`config.mk`:
```
export PLATFORM = asap7
export DESIGN_NAME = hazard_ctrl_flat
export DESIGN_NICKNAME = d
export VERILOG_FILES = /design/src/rtl/hazard_ctrl_if.sv /design/src/rtl/hazard_ctrl.sv /design/src/flat_wrapper.sv
export SDC_FILE = /design/constraint.sdc
export NUM_CORES = 1
export LEC_CHECK = 0
export BUFFER_PORTS_ARGS = -buffer_cell BUFx2_ASAP7_75t_R
export CAP_MARGIN = 20
export CORE_ASPECT_RATIO = 1.5
export CORE_MARGIN = 1
export CORE_UTILIZATION = 40
export CORNER = BC
export CTS_BUF_LIST = BUFx4_ASAP7_75t_R BUFx8_ASAP7_75t_R
export CTS_CLUSTER_DIAMETER = 5
export CTS_CLUSTER_SIZE = 8
export DETAILED_ROUTE_END_ITERATION = 8
export HOLD_SLACK_MARGIN = 5.0
export PLACE_DENSITY_LB_ADDON = 0.15
export SLEW_MARGIN = 25
export SYNTH_ARGS = -nofsm -noshare
export SYNTH_HDL_FRONTEND = slang
export SYNTH_SLANG_ARGS = --single-unit
```
`constraint.sdc`:
```
# times in ps, capacitances in fF
create_clock -name clk -period 390 [get_ports clk]
set_input_delay 58.5 -clock clk [delete_from_list [all_inputs] [get_ports clk]]
set_output_delay 58.5 -clock clk [all_outputs]
set_load 2 [all_outputs]
```
`src/rtl/hazard_ctrl_if.sv`:
```
// ---------------------------------------------------------------------------
// hazard_ctrl_if
//
// Purpose: bundles every hazard-detection input and every stall/flush output
// of the central pipeline hazard sequencer, so the controller and its
// surroundings connect through one port.
//
// Parameter:
//    CNT_W           width of the two performance counters
//
// Signals (pipeline -> controller):
//    id_rs1, id_rs2          source registers of the instruction in ID
//    id_uses_rs1/rs2         ID instruction actually reads rs1 / rs2
//    ex_rd, ex_MemRead       destination and load flag of the instruction in EX
//    ex_branch_taken         branch/jump in EX resolved taken
//    ex_md_start             EX holds a multi-cycle mul/div op
//    md_done                 mul/div result valid (one-cycle pulse)
//    mem_req, dmem_ready     MEM stage access and data memory completion
// Signals (controller -> pipeline):
//    pc_stall, if_id_stall, if_id_flush, id_ex_stall, id_ex_flush,
//    ex_mem_stall, ex_mem_flush    pipeline register controls
//    md_timeout                    sticky mul/div watchdog error
//    stall_cycles, flush_events    performance counters
//
// Modports: master = pipeline side, slave = hazard controller side.
// ---------------------------------------------------------------------------
interface hazard_ctrl_if #(
   parameter int CNT_W = 32
);
   logic [4:0]       id_rs1;
   logic [4:0]       id_rs2;
   logic             id_uses_rs1;
   logic             id_uses_rs2;
   logic [4:0]       ex_rd;
   logic             ex_MemRead;
   logic             ex_branch_taken;
   logic             ex_md_start;
   logic             md_done;
   logic             mem_req;
   logic             dmem_ready;

   logic             pc_stall;
   logic             if_id_stall;
   logic             if_id_flush;
   logic             id_ex_stall;
   logic             id_ex_flush;
   logic             ex_mem_stall;
   logic             ex_mem_flush;
   logic             md_timeout;
   logic [CNT_W-1:0] stall_cycles;
   logic [CNT_W-1:0] flush_events;

   modport master (
      output id_rs1, id_rs2, id_uses_rs1, id_uses_rs2, ex_rd, ex_MemRead,
             ex_branch_taken, ex_md_start, md_done, mem_req, dmem_ready,
      input  pc_stall, if_id_stall, if_id_flush, id_ex_stall, id_ex_flush,
             ex_mem_stall, ex_mem_flush, md_timeout, stall_cycles, flush_events
   );

   modport slave (
      input  id_rs1, id_rs2, id_uses_rs1, id_uses_rs2, ex_rd, ex_MemRead,
             ex_branch_taken, ex_md_start, md_done, mem_req, dmem_ready,
      output pc_stall, if_id_stall, if_id_flush, id_ex_stall, id_ex_flush,
             ex_mem_stall, ex_mem_flush, md_timeout, stall_cycles, flush_events
   );
endinterface

```
`src/rtl/hazard_ctrl.sv`:
```
// ---------------------------------------------------------------------------
// hazard_ctrl
//
// Purpose: central stall/flush sequencer for the 5-stage pipeline. It sits
// beside decode and resolves, in priority order, data-memory wait, multi-cycle
// mul/div busy, mul/div start, taken-branch redirect and load-use hazards.
// Exactly one hazard class drives the pipeline controls in any cycle.
//
// Parameters:
//    MD_TIMEOUT   max non-frozen cycles spent in MD_BUSY before the watchdog
//                 fires (>= 2)
//    CNT_W        width of the performance counters
//
// Ports:
//    clk     rising-edge clock
//    reset   asynchronous, active-high reset
//    hz      hazard_ctrl_if.slave: hazard inputs in, stall/flush controls,
//            md_timeout and performance counters out
//
// Optional feature: define HAZ_PERF_CNT_EN to build the stall_cycles and
// flush_events counters; without it both outputs are tied to zero and no
// counter flops exist.
// ---------------------------------------------------------------------------
module hazard_ctrl #(
   parameter int MD_TIMEOUT = 64,
   parameter int CNT_W      = 32
) (
   input logic          clk,
   input logic          reset,
   hazard_ctrl_if.slave hz
);

   typedef enum logic {RUN, MD_BUSY} state_t;

   localparam int                MDC_W   = (MD_TIMEOUT > 2) ? $clog2(MD_TIMEOUT) : 1;
   localparam logic [MDC_W-1:0]  MD_LAST = MDC_W'(MD_TIMEOUT - 1);

   state_t           state_q, state_d;
   logic [MDC_W-1:0] md_cnt_q, md_cnt_d;
   logic             md_timeout_q, md_timeout_d;

   logic mem_freeze;
   logic load_use;
   logic pc_stall_c, if_id_stall_c, if_id_flush_c;
   logic id_ex_stall_c, id_ex_flush_c, ex_mem_stall_c, ex_mem_flush_c;

   // A MEM access that has not completed freezes the whole front of the
   // pipeline, including EX, so whatever sits in EX (branch, mul/div start,
   // load) is simply re-evaluated once memory answers.
   assign mem_freeze = hz.mem_req && !hz.dmem_ready;

   // Load in EX whose destination feeds the instruction in ID. x0 is never a
   // real dependency, so ex_rd==0 is excluded.
   assign load_use = hz.ex_MemRead && (hz.ex_rd != 5'd0) &&
                     ((hz.id_uses_rs1 && (hz.id_rs1 == hz.ex_rd)) ||
                      (hz.id_uses_rs2 && (hz.id_rs2 == hz.ex_rd)));

   // Priority resolver and next-state logic. Each branch of the if/else chain
   // is one hazard class; the first that matches owns all control outputs for
   // the cycle. In MD_BUSY the result-done cycle releases every stall so the
   // EX/MEM register captures the mul/div result on the same edge that takes
   // the FSM back to RUN. The watchdog fires on the last permitted busy cycle
   // and forces RUN so the pipeline can never hang on a dead unit.
   always_comb begin
      pc_stall_c     = 1'b0;
      if_id_stall_c  = 1'b0;
      if_id_flush_c  = 1'b0;
      id_ex_stall_c  = 1'b0;
      id_ex_flush_c  = 1'b0;
      ex_mem_stall_c = 1'b0;
      ex_mem_flush_c = 1'b0;
      state_d        = state_q;
      md_cnt_d       = md_cnt_q;
      md_timeout_d   = md_timeout_q;

      if (mem_freeze) begin
         pc_stall_c     = 1'b1;
         if_id_stall_c  = 1'b1;
         id_ex_stall_c  = 1'b1;
         ex_mem_stall_c = 1'b1;
      end else if (state_q == MD_BUSY) begin
         if (hz.md_done) begin
            state_d  = RUN;
            md_cnt_d = '0;
         end else begin
            pc_stall_c     = 1'b1;
            if_id_stall_c  = 1'b1;
            id_ex_stall_c  = 1'b1;
            ex_mem_flush_c = 1'b1;
            if (md_cnt_q == MD_LAST) begin
               md_timeout_d = 1'b1;
               state_d      = RUN;
               md_cnt_d     = '0;
            end else begin
               md_cnt_d = md_cnt_q + MDC_W'(1);
            end
         end
      end else if (hz.ex_md_start && !hz.md_done) begin
         pc_stall_c     = 1'b1;
         if_id_stall_c  = 1'b1;
         id_ex_stall_c  = 1'b1;
         ex_mem_flush_c = 1'b1;
         state_d        = MD_BUSY;
         md_cnt_d       = '0;
      end else if (hz.ex_branch_taken) begin
         if_id_flush_c = 1'b1;
         id_ex_flush_c = 1'b1;
      end else if (load_use) begin
         pc_stall_c    = 1'b1;
         if_id_stall_c = 1'b1;
         id_ex_flush_c = 1'b1;
      end
   end

   // FSM state, mul/div watchdog counter and the sticky timeout flag.
   always_ff @(posedge clk or posedge reset) begin
      if (reset) begin
         state_q      <= RUN;
         md_cnt_q     <= '0;
         md_timeout_q <= 1'b0;
      end else begin
         state_q      <= state_d;
         md_cnt_q     <= md_cnt_d;
         md_timeout_q <= md_timeout_d;
      end
   end

   // Controls are combinational, so they are gated with reset to guarantee a
   // quiet pipeline for as long as reset is held.
   assign hz.pc_stall     = pc_stall_c     && !reset;
   assign hz.if_id_stall  = if_id_stall_c  && !reset;
   assign hz.if_id_flush  = if_id_flush_c  && !reset;
   assign hz.id_ex_stall  = id_ex_stall_c  && !reset;
   assign hz.id_ex_flush  = id_ex_flush_c  && !reset;
   assign hz.ex_mem_stall = ex_mem_stall_c && !reset;
   assign hz.ex_mem_flush = ex_mem_flush_c && !reset;
   assign hz.md_timeout   = md_timeout_q;

`ifdef HAZ_PERF_CNT_EN
   logic [CNT_W-1:0] stall_cycles_q, stall_cycles_d;
   logic [CNT_W-1:0] flush_events_q, flush_events_d;

   // Counters wrap naturally at 2^CNT_W.
   always_comb begin
      stall_cycles_d = stall_cycles_q;
      flush_events_d = flush_events_q;
      if (hz.pc_stall) begin
         stall_cycles_d = stall_cycles_q + CNT_W'(1);
      end
      if (hz.if_id_flush || hz.id_ex_flush) begin
         flush_events_d = flush_events_q + CNT_W'(1);
      end
   end

   // Performance counter registers.
   always_ff @(posedge clk or posedge reset) begin
      if (reset) begin
         stall_cycles_q <= '0;
         flush_events_q <= '0;
      end else begin
         stall_cycles_q <= stall_cycles_d;
         flush_events_q <= flush_events_d;
      end
   end

   assign hz.stall_cycles = stall_cycles_q;
   assign hz.flush_events = flush_events_q;
`else
   assign hz.stall_cycles = {CNT_W{1'b0}};
   assign hz.flush_events = {CNT_W{1'b0}};
`endif

endmodule

```
`src/flat_wrapper.sv`:
```
// flat-port wrapper written by rule: the top's interface ports become plain ports
module hazard_ctrl_flat 
#(
   parameter int MD_TIMEOUT = 64,
   parameter int CNT_W      = 32
)
  (clk, reset, hz_id_rs1, hz_id_rs2, hz_id_uses_rs1, hz_id_uses_rs2, hz_ex_rd, hz_ex_MemRead, hz_ex_branch_taken, hz_ex_md_start, hz_md_done, hz_mem_req, hz_dmem_ready, hz_pc_stall, hz_if_id_stall, hz_if_id_flush, hz_id_ex_stall, hz_id_ex_flush, hz_ex_mem_stall, hz_ex_mem_flush, hz_md_timeout, hz_stall_cycles, hz_flush_events);
  hazard_ctrl_if #(.CNT_W(CNT_W)) hz_i ();
  input logic clk;
  input logic reset;
  input wire logic [$bits(hz_i.id_rs1)-1:0] hz_id_rs1;
  input wire logic [$bits(hz_i.id_rs2)-1:0] hz_id_rs2;
  input wire logic [$bits(hz_i.id_uses_rs1)-1:0] hz_id_uses_rs1;
  input wire logic [$bits(hz_i.id_uses_rs2)-1:0] hz_id_uses_rs2;
  input wire logic [$bits(hz_i.ex_rd)-1:0] hz_ex_rd;
  input wire logic [$bits(hz_i.ex_MemRead)-1:0] hz_ex_MemRead;
  input wire logic [$bits(hz_i.ex_branch_taken)-1:0] hz_ex_branch_taken;
  input wire logic [$bits(hz_i.ex_md_start)-1:0] hz_ex_md_start;
  input wire logic [$bits(hz_i.md_done)-1:0] hz_md_done;
  input wire logic [$bits(hz_i.mem_req)-1:0] hz_mem_req;
  input wire logic [$bits(hz_i.dmem_ready)-1:0] hz_dmem_ready;
  output wire logic [$bits(hz_i.pc_stall)-1:0] hz_pc_stall;
  output wire logic [$bits(hz_i.if_id_stall)-1:0] hz_if_id_stall;
  output wire logic [$bits(hz_i.if_id_flush)-1:0] hz_if_id_flush;
  output wire logic [$bits(hz_i.id_ex_stall)-1:0] hz_id_ex_stall;
  output wire logic [$bits(hz_i.id_ex_flush)-1:0] hz_id_ex_flush;
  output wire logic [$bits(hz_i.ex_mem_stall)-1:0] hz_ex_mem_stall;
  output wire logic [$bits(hz_i.ex_mem_flush)-1:0] hz_ex_mem_flush;
  output wire logic [$bits(hz_i.md_timeout)-1:0] hz_md_timeout;
  output wire logic [$bits(hz_i.stall_cycles)-1:0] hz_stall_cycles;
  output wire logic [$bits(hz_i.flush_events)-1:0] hz_flush_events;
  assign hz_i.id_rs1 = hz_id_rs1;
  assign hz_i.id_rs2 = hz_id_rs2;
  assign hz_i.id_uses_rs1 = hz_id_uses_rs1;
  assign hz_i.id_uses_rs2 = hz_id_uses_rs2;
  assign hz_i.ex_rd = hz_ex_rd;
  assign hz_i.ex_MemRead = hz_ex_MemRead;
  assign hz_i.ex_branch_taken = hz_ex_branch_taken;
  assign hz_i.ex_md_start = hz_ex_md_start;
  assign hz_i.md_done = hz_md_done;
  assign hz_i.mem_req = hz_mem_req;
  assign hz_i.dmem_ready = hz_dmem_ready;
  assign hz_pc_stall = hz_i.pc_stall;
  assign hz_if_id_stall = hz_i.if_id_stall;
  assign hz_if_id_flush = hz_i.if_id_flush;
  assign hz_id_ex_stall = hz_i.id_ex_stall;
  assign hz_id_ex_flush = hz_i.id_ex_flush;
  assign hz_ex_mem_stall = hz_i.ex_mem_stall;
  assign hz_ex_mem_flush = hz_i.ex_mem_flush;
  assign hz_md_timeout = hz_i.md_timeout;
  assign hz_stall_cycles = hz_i.stall_cycles;
  assign hz_flush_events = hz_i.flush_events;
  hazard_ctrl #(.MD_TIMEOUT(MD_TIMEOUT), .CNT_W(CNT_W)) u_core (.clk(clk), .reset(reset), .hz(hz_i));
endmodule
```
`asap7_excerpts/config.mk`:
```
# Excerpt of asap7/config.mk
# The design's config.mk overrides what is set with ?=.
export DONT_USE_CELLS          = *x1p*_ASAP7* *xp*_ASAP7*
export DONT_USE_CELLS          += SDF* ICG*
export MIN_ROUTING_LAYER       ?= M2
export MIN_CLK_ROUTING_LAYER   ?= M4
export MAX_ROUTING_LAYER       ?= M7
```
`asap7_excerpts/tech.lef`:
```
# Excerpt of asap7/lef/asap7_tech_1x_201209.lef
LAYER M1
  TYPE ROUTING ;
  DIRECTION VERTICAL ;
  PITCH 0.036 ;
  WIDTH 0.018 ;
END M1
LAYER M2
  TYPE ROUTING ;
  DIRECTION HORIZONTAL ;
  WIDTH 0.018 ;
  PITCH 0.045 0.036 ;
END M2
LAYER M3
  TYPE ROUTING ;
  DIRECTION VERTICAL ;
  PITCH 0.036 ;
  WIDTH 0.018 ;
END M3
LAYER M4
  TYPE ROUTING ;
  DIRECTION HORIZONTAL ;
  PITCH 0.048 ;
  WIDTH 0.024 ;
END M4
LAYER M5
  TYPE ROUTING ;
  DIRECTION VERTICAL ;
  PITCH 0.048 ;
  WIDTH 0.024 ;
END M5
LAYER M6
  TYPE ROUTING ;
  DIRECTION HORIZONTAL ;
  PITCH 0.064 ;
  WIDTH 0.032 ;
END M6
LAYER M7
  TYPE ROUTING ;
  DIRECTION VERTICAL ;
  PITCH 0.064 ;
  WIDTH 0.032 ;
  TYPE ROUTING ;
  DIRECTION VERTICAL ;
END M7
# Excerpt of asap7/lef/asap7sc7p5t_28_R_1x_220121a.lef
SITE asap7sc7p5t
  CLASS CORE ;
  SIZE 0.054 BY 0.270 ;
END asap7sc7p5t
```
`asap7_excerpts/setRC.tcl`:
```
# Excerpt of asap7/setRC.tcl
# kohm/um and fF/um, for estimates until the routed wires are extracted.
set_layer_rc -layer M2 -resistance 4.62311E-02 -capacitance 1.84542E-01
set_layer_rc -layer M3 -resistance 3.63251E-02 -capacitance 1.53955E-01
set_layer_rc -layer M4 -resistance 2.03083E-02 -capacitance 1.89434E-01
set_layer_rc -layer M5 -resistance 1.93005E-02 -capacitance 1.71593E-01
set_layer_rc -layer M6 -resistance 1.18619E-02 -capacitance 1.76146E-01
set_layer_rc -layer M7 -resistance 1.25311E-02 -capacitance 1.47030E-01
set_wire_rc -signal -resistance 3.23151E-02 -capacitance 1.73323E-01
set_wire_rc -clock -resistance 5.13971E-02 -capacitance 1.44549E-01
```
`asap7_excerpts/cells.lib`:
```
/* An excerpt, not the whole library; the values are those that the flow read. Cells: for some kinds
   of gate, the type with the most instances after synthesis (run 1). It also covers part of the
   worst setup path after layout (run 1). Some of that path's arcs have their delay table, with only
   the index points near the path's slews and loads. Where several tables fit an arc's edges, the
   slowest sets its delay; tables that set no delay on this path are left out. Units and nominal
   conditions, the same in each file, are given once. Other cells, attributes and tables are
   omitted. */
/* asap7/lib/NLDM/asap7sc7p5t_AO_RVT_FF_nldm_211120.lib.gz */
library (asap7sc7p5t_AO_RVT_FF_nldm_211120) {
  delay_model : table_lookup;
  capacitive_load_unit (1,ff);
  leakage_power_unit : "1pW";
  time_unit : "1ps";
  voltage_unit : "1V";
  input_threshold_pct_fall : 50;
  input_threshold_pct_rise : 50;
  nom_temperature : 0;
  nom_voltage : 0.77;
  output_threshold_pct_fall : 50;
  output_threshold_pct_rise : 50;
  slew_lower_threshold_pct_fall : 10;
  slew_lower_threshold_pct_rise : 10;
  slew_upper_threshold_pct_fall : 90;
  slew_upper_threshold_pct_rise : 90;
  operating_conditions (PVT_0P77V_0C) {
    process : 1;
    temperature : 0;
    voltage : 0.77;
  }
  lu_table_template (delay_template_7x7_x1) {
    variable_1 : input_net_transition;
    variable_2 : total_output_net_capacitance;
  }
  cell (AO21x1_ASAP7_75t_R) {
    area : 0.08748;
    pin (Y) {
      direction : output;
      function : "(A1 * A2) + (B)";
      timing () {
        related_pin : "B";
        timing_sense : positive_unate;
        timing_type : combinational;
        when : "(!A1 * A2)";
        cell_rise (delay_template_7x7_x1) {
          index_1 ("5, 10, 20, 40");
          index_2 ("0.72, 1.44");
          values ( \
            "10.343, 12.4777", \
            "11.8318, 13.9384", \
            "13.9533, 16.1035", \
            "16.7949, 18.9545" \
          );
        }
      }
    }
    pin (A1) {
      direction : input;
      capacitance : 0.620008;
    }
    pin (A2) {
      direction : input;
      capacitance : 0.634173;
    }
    pin (B) {
      direction : input;
      capacitance : 0.634463;
    }
  }
}
/* asap7/lib/NLDM/asap7sc7p5t_INVBUF_RVT_FF_nldm_220122.lib.gz */
library (asap7sc7p5t_INVBUF_RVT_FF_nldm_211120) {
  lu_table_template (delay_template_7x7_x1) {
    variable_1 : input_net_transition;
    variable_2 : total_output_net_capacitance;
  }
  cell (BUFx2_ASAP7_75t_R) {
    area : 0.0729;
    leakage_power () {
      value : 86.9786;
    }
    pin (Y) {
      direction : output;
      function : "A";
      timing () {
        related_pin : "A";
        timing_sense : positive_unate;
        timing_type : combinational;
        cell_rise (delay_template_7x7_x1) {
          index_1 ("5, 10");
          index_2 ("1.44, 2.88");
          values ( \
            "12.833, 15.1458", \
            "14.375, 16.6819" \
          );
        }
      }
    }
    pin (A) {
      direction : input;
      capacitance : 0.577042;
    }
  }
  cell (INVx1_ASAP7_75t_R) {
    area : 0.04374;
    leakage_power () {
      value : 32.6162;
    }
    pin (Y) {
      direction : output;
      function : "!A";
      timing () {
        related_pin : "A";
        timing_sense : negative_unate;
        timing_type : combinational;
        cell_fall (delay_template_7x7_x1) {
          index_1 ("5, 10, 20");
          index_2 ("0.72, 1.44, 2.88");
          values ( \
            "4.69356, 6.37879, 9.72935", \
            "5.91043, 7.93671, 11.3697", \
            "7.4414, 10.1602, 14.3589" \
          );
        }
      }
    }
    pin (A) {
      direction : input;
      capacitance : 0.683716;
    }
  }
}
/* asap7/lib/NLDM/asap7sc7p5t_SIMPLE_RVT_FF_nldm_211120.lib.gz */
library (asap7sc7p5t_SIMPLE_RVT_FF_nldm_250407) {
  lu_table_template (delay_template_7x7) {
    variable_1 : input_net_transition;
    variable_2 : total_output_net_capacitance;
  }
  cell (AND5x1_ASAP7_75t_R) {
    area : 0.11664;
    pin (Y) {
      direction : output;
      function : "(A * B * C * D * E)";
      timing () {
        related_pin : "D";
        timing_sense : positive_unate;
        timing_type : combinational;
        cell_rise (delay_template_7x7) {
          index_1 ("40, 80, 160");
          index_2 ("5.76, 11.52, 23.04");
          values ( \
            "47.126, 63.0928, 93.5832", \
            "50.1902, 66.3245, 96.971", \
            "54.5747, 70.8644, 101.591" \
          );
        }
      }
    }
    pin (A) {
      direction : input;
      capacitance : 0.565781;
    }
    pin (B) {
      direction : input;
      capacitance : 0.521039;
    }
    pin (C) {
      direction : input;
      capacitance : 0.519626;
    }
    pin (D) {
      direction : input;
      capacitance : 0.519304;
    }
    pin (E) {
      direction : input;
      capacitance : 0.560405;
    }
  }
  cell (NAND2x1_ASAP7_75t_R) {
    area : 0.08748;
    pin (Y) {
      direction : output;
      function : "(!A) + (!B)";
      timing () {
        related_pin : "A";
        timing_sense : negative_unate;
        timing_type : combinational;
        cell_rise (delay_template_7x7) {
          index_1 ("10, 20");
          index_2 ("2.88, 5.76, 11.52");
          values ( \
            "15.3268, 23.0008, 38.2052", \
            "18.764, 26.4519, 41.6977" \
          );
        }
      }
    }
    pin (A) {
      direction : input;
      capacitance : 1.07898;
    }
    pin (B) {
      direction : input;
      capacitance : 1.08055;
    }
  }
  cell (XNOR2x2_ASAP7_75t_R) {
    area : 0.16038;
    cell_leakage_power : 154.365;
    leakage_power () {
      value : 154.365;
    }
    pin (Y) {
      direction : output;
      function : "(A * B) + (!A * !B)";
    }
    pin (A) {
      direction : input;
      capacitance : 1.08224;
    }
    pin (B) {
      direction : input;
      capacitance : 1.01434;
    }
  }
}
/* asap7/lib/NLDM/asap7sc7p5t_SEQ_RVT_FF_nldm_220123.lib */
library (asap7sc7p5t_SEQ_RVT_FF_nldm_220123) {
  cell (DFFASRHQNx1_ASAP7_75t_R) {
    area : 0.37908;
    leakage_power () {
      value : 190.671;
    }
    pin (QN) {
      direction : output;
      function : "IQN";
    }
    pin (CLK) {
      direction : input;
      capacitance : 0.503152;
    }
    pin (D) {
      direction : input;
      capacitance : 0.623429;
    }
    pin (RESETN) {
      direction : input;
      capacitance : 0.802909;
    }
    pin (SETN) {
      direction : input;
      capacitance : 1.16446;
    }
    ff (IQN,IQNN) {
      clear : "!SETN";
      clocked_on : "CLK";
      next_state : "!D";
      preset : "!RESETN";
    }
  }
}
```
# Cells and area after synthesis (run 1), for the excerpt's cell types
# lib_cell n area_um2
set synth_cell_usage {}
lappend synth_cell_usage {BUFx2 66 4.811}
lappend synth_cell_usage {INVx1 12 0.525}
lappend synth_cell_usage {XNOR2x2 10 1.604}
lappend synth_cell_usage {DFFASRHQNx1 8 3.033}
lappend synth_cell_usage {AO21x1 4 0.350}
lappend synth_cell_usage {AND5x1 3 0.350}
lappend synth_cell_usage {NAND2x1 3 0.262}
lappend synth_cell_usage {{other types (21)} 42 4.680}
lappend synth_cell_usage {{all cells} 148 15.615}

# Slew, load and delay along the final worst setup path (run 1)
# Extracted parasitics: loads include the wires, and delays are computed at the effective capacitance, not at the whole load.
dict set report layout_path_start {
  path_type {input to output}
  input_arrival_ps 58.5
}
# lib_cell arc edge_in_out input_wire_delay_ps in_slew_ps load_fF cell_delay_ps
set layout_path_arcs {}
lappend layout_path_arcs {BUFx2 {A to Y} {rise to rise} 0.1 0.2 2.11 12.3}
lappend layout_path_arcs {INVx1 {A to Y} {rise to fall} 0.2 9.7 2.50 10.3}
lappend layout_path_arcs {NAND2x1 {A to Y} {fall to rise} 0.2 14.9 6.97 27.6}
lappend layout_path_arcs {AND5x1 {D to Y} {rise to rise} 0.5 48.2 1.48 35.8}
lappend layout_path_arcs {AO21x1 {B to Y} {rise to rise} 0.1 17.1 0.65 13.1}
lappend layout_path_arcs {BUFx2 {A to Y} {rise to rise} 0.0 7.4 2.29 14.8}
dict set report layout_capture {
  arrival_time_ps 173.7
  required_time_ps 331.5
  slack_ps 157.8
}

==> results of run 1 <==
cell type report:
type / instances / area [um^2] / area share
clock buffers: 3 / 0.3062 / 0.01702
inverters: 12 / 0.5249 / 0.02917
multi-input cells: 59 / 7.013 / 0.3898
flip-flops and latches: 8 / 3.033 / 0.1686
well taps: 56 / 1.633 / 0.09076
tie cells: 72 / 3.149 / 0.1750
repair buffers: 32 / 2.333 / 0.1297
cell families (layout without fill, tap and decap cells):
group,Yosys count,after routing
other,2,72
XOR/XNOR,10,10
AND/OR/NAND/NOR,27,27
AO/OA/AOI/OAI,22,22
buffers and inverters,79,47
flip-flops,8,8
worst register-to-register path, stage by stage, from the launching register on:
cell         delay [ps]
DFFASRHQNx1          64
NOR2x1               37
OA21x2               24
AND5x1               31
AO21x2               13
per-layer routing:
layer	up-vias	track usage	share of wire
M1	434	-	-
M2	562	0.08605	0.24
M3	121	0.1112	0.45
M4	52	0.05511	0.18
M5	0	0.04514	0.14
M6	0	0	0
M7	-	0	0
power groups by stage:
stage | clock [mW] | combinational (mW) | sequential, mW
floorplan | 0 | 0.0670 | 0.0323
global placement | 0 | 0.0539 | 0.0382
detailed placement | 0 | 0.0542 | 0.0382
CTS | 0.0284 | 0.0542 | 0.0379
global route | 0.0297 | 0.0577 | 0.0383
finish | 0.0282 | 0.0547 | 0.0378
flip-flops by register name, indices dropped and copies added (netlist names):
name	count
u_core.state_q	1
u_core.md_cnt_q	6
u_core.hz.md_timeout	1
synthesized netlist by cell type (4+ instances only):
master,n,share of area
BUFx2,66,0.31
INVx1,12,0.034
XNOR2x2,10,0.10
DFFASRHQNx1,8,0.19
AND2x2,4,0.022
AND4x1,4,0.026
AO21x1,4,0.022
OA21x2,4,0.026
OAI21x1,4,0.030
metrics by stage:
step	cells	instance area, um^2	worst slack, ps	util	hold WS [ps]
finish	242	17.99	157.8	0.4739	38.01
global route	242	17.99	151.3	0.4739	38.92
CTS	242	17.99	156.1	0.4739	37.88
detailed placement	239	17.69	156.5	0.4658	37.59
global placement	239	17.69	157.7	0.4658	37.11
floorplan	218	18.68	179.4	-	35.91
how the worst max path moves through the flow:
stage / from / endpoint / slack (ps)
floorplan: hz_ex_rd[0] / hz_pc_stall / 179
global placement: reset / hz_id_ex_flush / 158
detailed placement: reset / hz_id_ex_flush / 157
CTS: reset / hz_id_ex_flush / 156
global route: reset / hz_id_ex_flush / 151
finish: hz_dmem_ready / hz_id_ex_flush / 158
==> results.cfg, run 1 <==
[yosys]
synthAdderAreaFrac = 0
ys_seq_area_frac = 0.1942
syn_inst = 148
ys_ff_latch = 8
yosys.area_share.simple = 0.1746
async_flop_share = 1.000
yosysUniqueCellTypes = 28
synthXorXnorAreaFrac = 0.1027
yosysWarnings = 1
syn_area_um2 = 15.62
synth_area_per_cell_um2 = 0.1055
synth_compound_area_frac = 0.1718
synthFlopType = DFFASRHQNx1
synth_comb_area_leader = buffers and inverters

[power_and_ir_drop]
leakage_nw = 7.805
p_clk_frac = 0.234
comb_power_share = 0.453
ir_drop_mv = 3.043
finalPower_mw = 0.1207
power.density_nw_per_um2 = 6707
p_sw_frac = 0.4132
cellInternalPower_mw = 0.07080
p_sw_mw = 0.04986
p_seq_frac = 0.313

[worst_setup_path]
crit_family = simple AND/OR/NAND/NOR gates
reg2reg_from = u_core.state_q$_DFFE_PP0N_
worst-r2r-cell-count = 4
cp.required_ps = 332
criticalPathCategory = input port to output port
worst_path_most_repeated_cell = BUFx2
path_cells = BUFx2, INVx1, NAND2x1, AND5x1, AO21x1, BUFx2
arrival_ps = 174
critPathLaunchType = input port
cp.buffers_inverters = 3
crit_fanout = 8
r2r_slack_ps = 208
critPathMaxStageDelay_ps = 36
cp_slowest_cell = AND5x1
end_kind = output port
worst-path-stages = 6
r2r_end = u_core.md_cnt_q[1]$_DFFE_PP0P_

[die]
chipWidth_um = 7.101
start_util = 0.4113
dieArea_um2 = 68.54
coreArea_um2 = 37.97
rows = 28
die_h_um = 9.652
io_pins = 97

[outcome]
status = complete, no violations

[detailed_routing]
routed-wl-m4_um = 59
drc = 0
wirelength_m2_um = 79
first_iter_violations = 24
drt-wirelength-per-cell_um = 1.388
vias_per_cell = 4.831
vias = 1169
drtPass1Iterations = 2
wl_m3_um = 150
wl_um = 336
ant_nets = 0

[placement]
io_buffers = 32
dp_hpwl_um = 303.1
gp_congestion = 0.5259

[cts]
cts_setup_buffers = 0
clk-insertion-delay-late_ps = 34
cts_made_buffers = 3
htree_num_levels = 1
hold_buffers = 0
cts_sinks = 8
cts_tree = done
clk_path_buf_depth = 2
clk_pin_slew_ps = 9
root_buffer = BUFx4
cts_resized = 0

[sta]
slew_viol_final = 0
slew_headroom = 0.7873
setup_violations = 0
fin_skew_ps = 0.7630
rsz0062_at_grt = no
fmax_mhz = 4306
fin_crit_ps = 232.2
post-route-period-util = 0.5955
setup_tns_ps = 0
hold_viol = 0
tightest_slew_ps = 68.05

[grt]
grt_max_degree = 13
track_usage = 0.05970
grt_first_pass_wirelength_um = 514
first_global_vias = 1215
grt.overflow.total = 0

[finish]
diodes = 0
syn2layout_area_growth_pct = 15.22
num-fill-cells = 256
drive_gt1_frac = 0.3011
final_cell_mix = TIELOx1, BUFx2, INVx1
layout_commonest_cell = TIELOx1
fin_nets = 213

[flow_run]
cap_violations = 0

[hold_path]
min_from = u_core.hz.md_timeout$_DFFE_PP0P_
min_to = u_core.hz.md_timeout$_DFFE_PP0P_
hold-path-cell-count = 1
hp-class = flip-flop to flip-flop
Note: power is estimated with default switching activity, not from simulation.
==> inputs of run 2 (changes only) <==
Settings changed: ABC_AREA set to 1, CORE_UTILIZATION 40 to 39.
Clock period 390 ps to 210 ps, I/O delays scaled along.
==> run 2 against run 1 <==
  * Synthesized cell count rose by 4.7%
  * Combinational power rose by 140%
  * Cell count rose by 4.5%
  * Clock skew rose by 0.18 ps
  * Via count fell by 9.9%
  * Global-route usage fell by 0.57 points
  * Worst hold slack got worse by 24 ps
  * Sequential power rose by 66%
  * Routed wire length fell by 7.7%
  * Highest routed layer unchanged
==> results.cfg, run 2 <==
[outcome]
status = complete, no violations

[finish]
fin_nets = 224
final_cell_mix = TIELOx1, BUFx2, INVx1
final_util = 0.4836
diodes = 0
largest_reg_flops = 6
largest-register = u_core.md_cnt_q
design_area_um2 = 18.95
drive_gt1_frac = 0.3604
syn2layout_area_growth_pct = 17.54
layout_commonest_cell = TIELOx1

[detailed_routing]
drc = 0
vias = 1053
vias_per_cell = 4.162
ant_nets = 0
wl_um = 310
first_iter_violations = 17
drt-wirelength-per-cell_um = 1.225
drtPass1Iterations = 2

[yosys]
syn_area_um2 = 16.13
yosysWarnings = 1
yosysUniqueCellTypes = 28
yosysMostFrequentCell = BUFx2
synth.top_cells.by_area = BUFx2, DFFASRHQNx1, XNOR2x2
synth_area_per_cell_um2 = 0.1040
ys_seq_area_frac = 0.1881
async_flop_share = 1.000
synth_common_cells = BUFx2, INVx1, XNOR2x2
ys_ff_latch = 8
synthFlopType = DFFASRHQNx1
synth_top_area_frac = 0.2939
synth.largest_area_cell = BUFx2
syn_inst = 155

[worst_setup_path]
critPathMaxStageDelay_ps = 41
path_cells = BUFx6f, INVx3, NOR2x2, AND3x1, INVx1, AOI21x1, BUFx2
end_kind = output port
crit_fanout = 4
reg2reg_from = u_core.md_cnt_q[1]$_DFFE_PP0P_
cp.required_ps = 179
critPathLaunchType = flip-flop
r2r_slack_ps = 52
arrival_ps = 164
cp.buffers_inverters = 4
cp_slowest_cell = DFFASRHQNx1
criticalPathCategory = flip-flop to output port
r2r_end = u_core.md_cnt_q[2]$_DFFE_PP0P_
crit_family = buffers and inverters
worst-r2r-cell-count = 7

[placement]
io_buffers = 32
placed_area_um2 = 18.50
dp_hpwl_um = 299.2
gp_congestion = 0.5138

[power_and_ir_drop]
leakage_nw = 8.872
finalPower_mw = 0.2444
ir_drop_mv = 6.693
power.density_nw_per_um2 = 12900

[grt]
first_global_vias = 1171
track_usage = 0.05397
grt_max_degree = 11
grt_first_pass_wirelength_um = 480
grt.overflow.total = 0

[cts]
cts_resized = 0
cts_sinks = 8
cts_made_buffers = 3
cts_tree = done
clk_pin_slew_ps = 10
htree_num_levels = 1
clk_path_buf_depth = 2
clk-insertion-delay-late_ps = 34
root_buffer = BUFx4

[die]
chipWidth_um = 7.250
rows = 28
dieArea_um2 = 71.59
start_util = 0.4114
io_pins = 97
die_h_um = 9.875
coreArea_um2 = 39.19

[hold_path]
hp-class = input port to async pin

[sta]
slew_viol_final = 0
fmax_mhz = 5108
rsz0062_at_grt = no
post-route-period-util = 0.9323
fin_skew_ps = 0.9408
hold_viol = 0
slew_headroom = 0.8907
tightest_slew_ps = 34.98
setup_tns_ps = 0
setup_violations = 0
fin_crit_ps = 195.8

[flow_run]
cap_violations = 0
[run 2: cell count changes after synthesis, sizes merged, moves of 2 or more]
cell,delta
BUF,-2
OR5,-3
AO21,+3
OR4,-2
AND4,-3
INV,+5
AO221,-3
NOR2,+9
AND5,-3
NAND2,+7
[run 2: cell families after synthesis]
kind of cell,count (synthesis),share of synthesized area
AND/OR/NAND/NOR,32,0.2161
XOR/XNOR,12,0.1203
AO/OA/AOI/OAI,19,0.1239
flip-flops,8,0.1881
other,2,0.005425
buffers and inverters,82,0.3463
[run 2: worst reg2reg max path, stage delays in order (launching register included)]
cell         delay [ps]
DFFASRHQNx1          51
NOR2x2               18
NAND2x2              17
NOR2x2               10
AO21x2               25
INVx2                 8
NAND2x1               7
OAI21x1               9
[run 2: layout make-up]
class	instances	area, um^2
tap	56	1.633
multi-input combinational	63	7.421
sequential	8	3.033
tie	72	3.149
timing repair buffer	34	2.566
inverter	17	0.8456
fill	260	20.24
clock buffer	3	0.3062
[run 2: worst max path at each step]
stage	from	end	depth (start not counted)
2_1_floorplan	u_core.state_q$_DFFE_PP0N_	hz_pc_stall	5
3_3_place_gp	hz_ex_rd[1]	hz_pc_stall	7
3_5_place_dp	hz_ex_rd[1]	hz_if_id_stall	7
4_1_cts	u_core.state_q$_DFFE_PP0N_	hz_if_id_stall	5
5_1_grt	u_core.state_q$_DFFE_PP0N_	hz_id_ex_flush	7
6_report	u_core.state_q$_DFFE_PP0N_	hz_id_ex_flush	7
[run 2: power breakdown]
| part | total, mW | switching [mW] | leakage [nW] | internal, mW |
|---|---|---|---|---|
| Combinational | 0.129 | 0.0752 | 7.80 | 0.0535 |
| Sequential | 0.0627 | 0.0103 | 0.839 | 0.0524 |
| Clock | 0.0530 | 0.0191 | 0.228 | 0.0340 |
[run 2: what timing repair did]
| item | 4_1_cts | 5_1_grt |
|---|---|---|
| hold buffers | 0 | 0 |
| setup buffers | 0 | 1 |
| setup endpoints to repair | 0 | 3 |
[run 2: metal layers]
| metal | track usage | wire length (um) | vias up |
|---|---|---|---|
| M7 | 0 | 0 | - |
| M6 | 0 | 0 | 0 |
| M5 | 0.04514 | 42 | 0 |
| M4 | 0.05247 | 55 | 56 |
| M3 | 0.1029 | 147 | 116 |
| M2 | 0.06785 | 64 | 461 |
| M1 | - | - | 420 |
[run 2: through the flow]
| stage | hold slack [ps] | cells | worst slack [ps] |
|---|---|---|---|
| after floorplan | 29.08 | 225 | 45.91 |
| after CTS | 13.85 | 252 | 3.223 |
| after global routing | 14.71 | 253 | 8.208 |
| after global placement | 45.82 | 249 | 39.87 |
| final | 13.90 | 253 | 14.22 |
| after detailed placement | 46.54 | 249 | 38.35 |
==> inputs of run 3 (changes only) <==
Settings changed: CORE_UTILIZATION 39 to 40.
Clock period 210 ps to 250 ps, I/O delays scaled along.
==> run 3 against run 2 <==
  * Cell count down 0.79%
  * Combinational power down 20%
  * Clock power down 16%
  * Sequential power down 13%
  * Critical path depth down 1
  * Critical endpoint unchanged
  * Largest cell class unchanged
==> results.cfg, run 3 (synthesis gave the netlist of run 2 again) <==
[detailed_routing]
routed-wl-m4_um = 45
top_layer = M5
wl_um = 310
first_iter_violations = 9
wirelength_m2_um = 72
wl_m3_um = 147
vias = 1056
drtPass1Iterations = 2
drc = 0
ant_nets = 0
drt-wirelength-per-cell_um = 1.235
vias_per_cell = 4.207

[worst_setup_path]
crit_fanout = 4
r2r_slack_ps = 91
end_kind = output port
arrival_ps = 173
worst-r2r-cell-count = 7
cp_slowest_cell = DFFASRHQNx1
criticalPathCategory = flip-flop to output port
reg2reg_from = u_core.md_cnt_q[1]$_DFFE_PP0P_
cp.buffers_inverters = 3
critPathMaxStageDelay_ps = 60
cp.required_ps = 213
critPathLaunchType = flip-flop
r2r_end = u_core.md_cnt_q[2]$_DFFE_PP0P_
crit_family = flip-flops
path_cells = INVx3, NOR2x2, AND3x1, INVx1, AOI21x1, BUFx2

[sta]
slew_viol_final = 0
setup_violations = 0
tightest_slew_ps = 64.05
fin_skew_ps = 0.8249
fmax_mhz = 4742
post-route-period-util = 0.8435
setup_tns_ps = 0
hold_viol = 0
rsz0062_at_grt = no
fin_crit_ps = 210.9
slew_headroom = 0.7998

[power_and_ir_drop]
ir_drop_mv = 4.780
power.density_nw_per_um2 = 10830
finalPower_mw = 0.2027
leakage_nw = 8.665

[die]
start_util = 0.4158
coreArea_um2 = 38.78
dieArea_um2 = 70.23
die_h_um = 9.776
chipWidth_um = 7.184
io_pins = 97
rows = 28

[cts]
cts_setup_buffers = 0
htree_num_levels = 1
cts_resized = 0
clk-insertion-delay-late_ps = 34
cts_tree = done
cts_sinks = 8
cts_made_buffers = 3
root_buffer = BUFx4
clk_path_buf_depth = 2
hold_buffers = 0
clk_pin_slew_ps = 9

[grt]
grt_max_degree = 12
first_global_vias = 1156
track_usage = 0.05451
grt_first_pass_wirelength_um = 480
grt.overflow.total = 0

[finish]
final_cell_mix = TIELOx1, BUFx2, INVx1
drive_gt1_frac = 0.3538
diodes = 0
largest_reg_flops = 6
layout_commonest_cell = TIELOx1
syn2layout_area_growth_pct = 16.10
largest-register = u_core.md_cnt_q
fin_nets = 222
final_util = 0.4827
design_area_um2 = 18.72

[placement]
dp_hpwl_um = 292.1
gp_congestion = 0.5217
io_buffers = 32
placed_area_um2 = 18.41

[hold_path]
hp-class = input port to async pin

[flow_run]
cap_violations = 0

[outcome]
status = complete, no violations
[run 3: cell count changes in the layout (fill, tap and decap cells not counted)]
cell    previous run  this run
BUFx6f             1         0
BUFx3              1         0
[run 3: worst max path at each step]
stage | depth (start not counted) | end | start | slack [ps]
global route | 5 | hz_pc_stall | u_core.state_q$_DFFE_PP0N_ | 33
CTS | 5 | hz_pc_stall | u_core.state_q$_DFFE_PP0N_ | 39
global placement | 7 | hz_pc_stall | hz_ex_rd[1] | 68
detailed placement | 7 | hz_pc_stall | hz_ex_rd[4] | 68
floorplan | 5 | hz_pc_stall | u_core.state_q$_DFFE_PP0N_ | 80
finish | 6 | hz_id_ex_flush | u_core.state_q$_DFFE_PP0N_ | 39
[run 3: routing by layer]
metal / GRT usage / vias up
M3: 0.1045 / 108
M7: 0 / -
M5: 0.04787 / 0
M6: 0 / 0
M4: 0.04411 / 58
M2: 0.07355 / 474
M1: - / 416
[run 3: power breakdown]
group / internal [mW] / leakage, nW / total (mW) / switching (mW)
clock: 0.0285 / 0.228 / 0.0447 / 0.0162
sequential: 0.0440 / 0.839 / 0.0545 / 0.0106
combinational: 0.0426 / 7.60 / 0.103 / 0.0608
total: 0.115 / 8.66 / 0.203 / 0.0876
[run 3: layout make-up]
cell class	instances	area [um^2]
inverter	17	0.8456
sequential	8	3.033
clock buffer	3	0.3062
tap	56	1.633
timing repair buffer	32	2.333
fill	244	20.06
tie	72	3.149
multi-input combinational	63	7.421
[run 3: stage by stage]
stage	setup WS, ps	hold WS [ps]	cells
3_5_place_dp	67.51	46.35	248
3_3_place_gp	68.37	45.81	248
2_1_floorplan	79.91	35.08	225
5_1_grt	33.33	19.62	251
4_1_cts	38.59	19.15	251
6_report	39.12	19.11	251
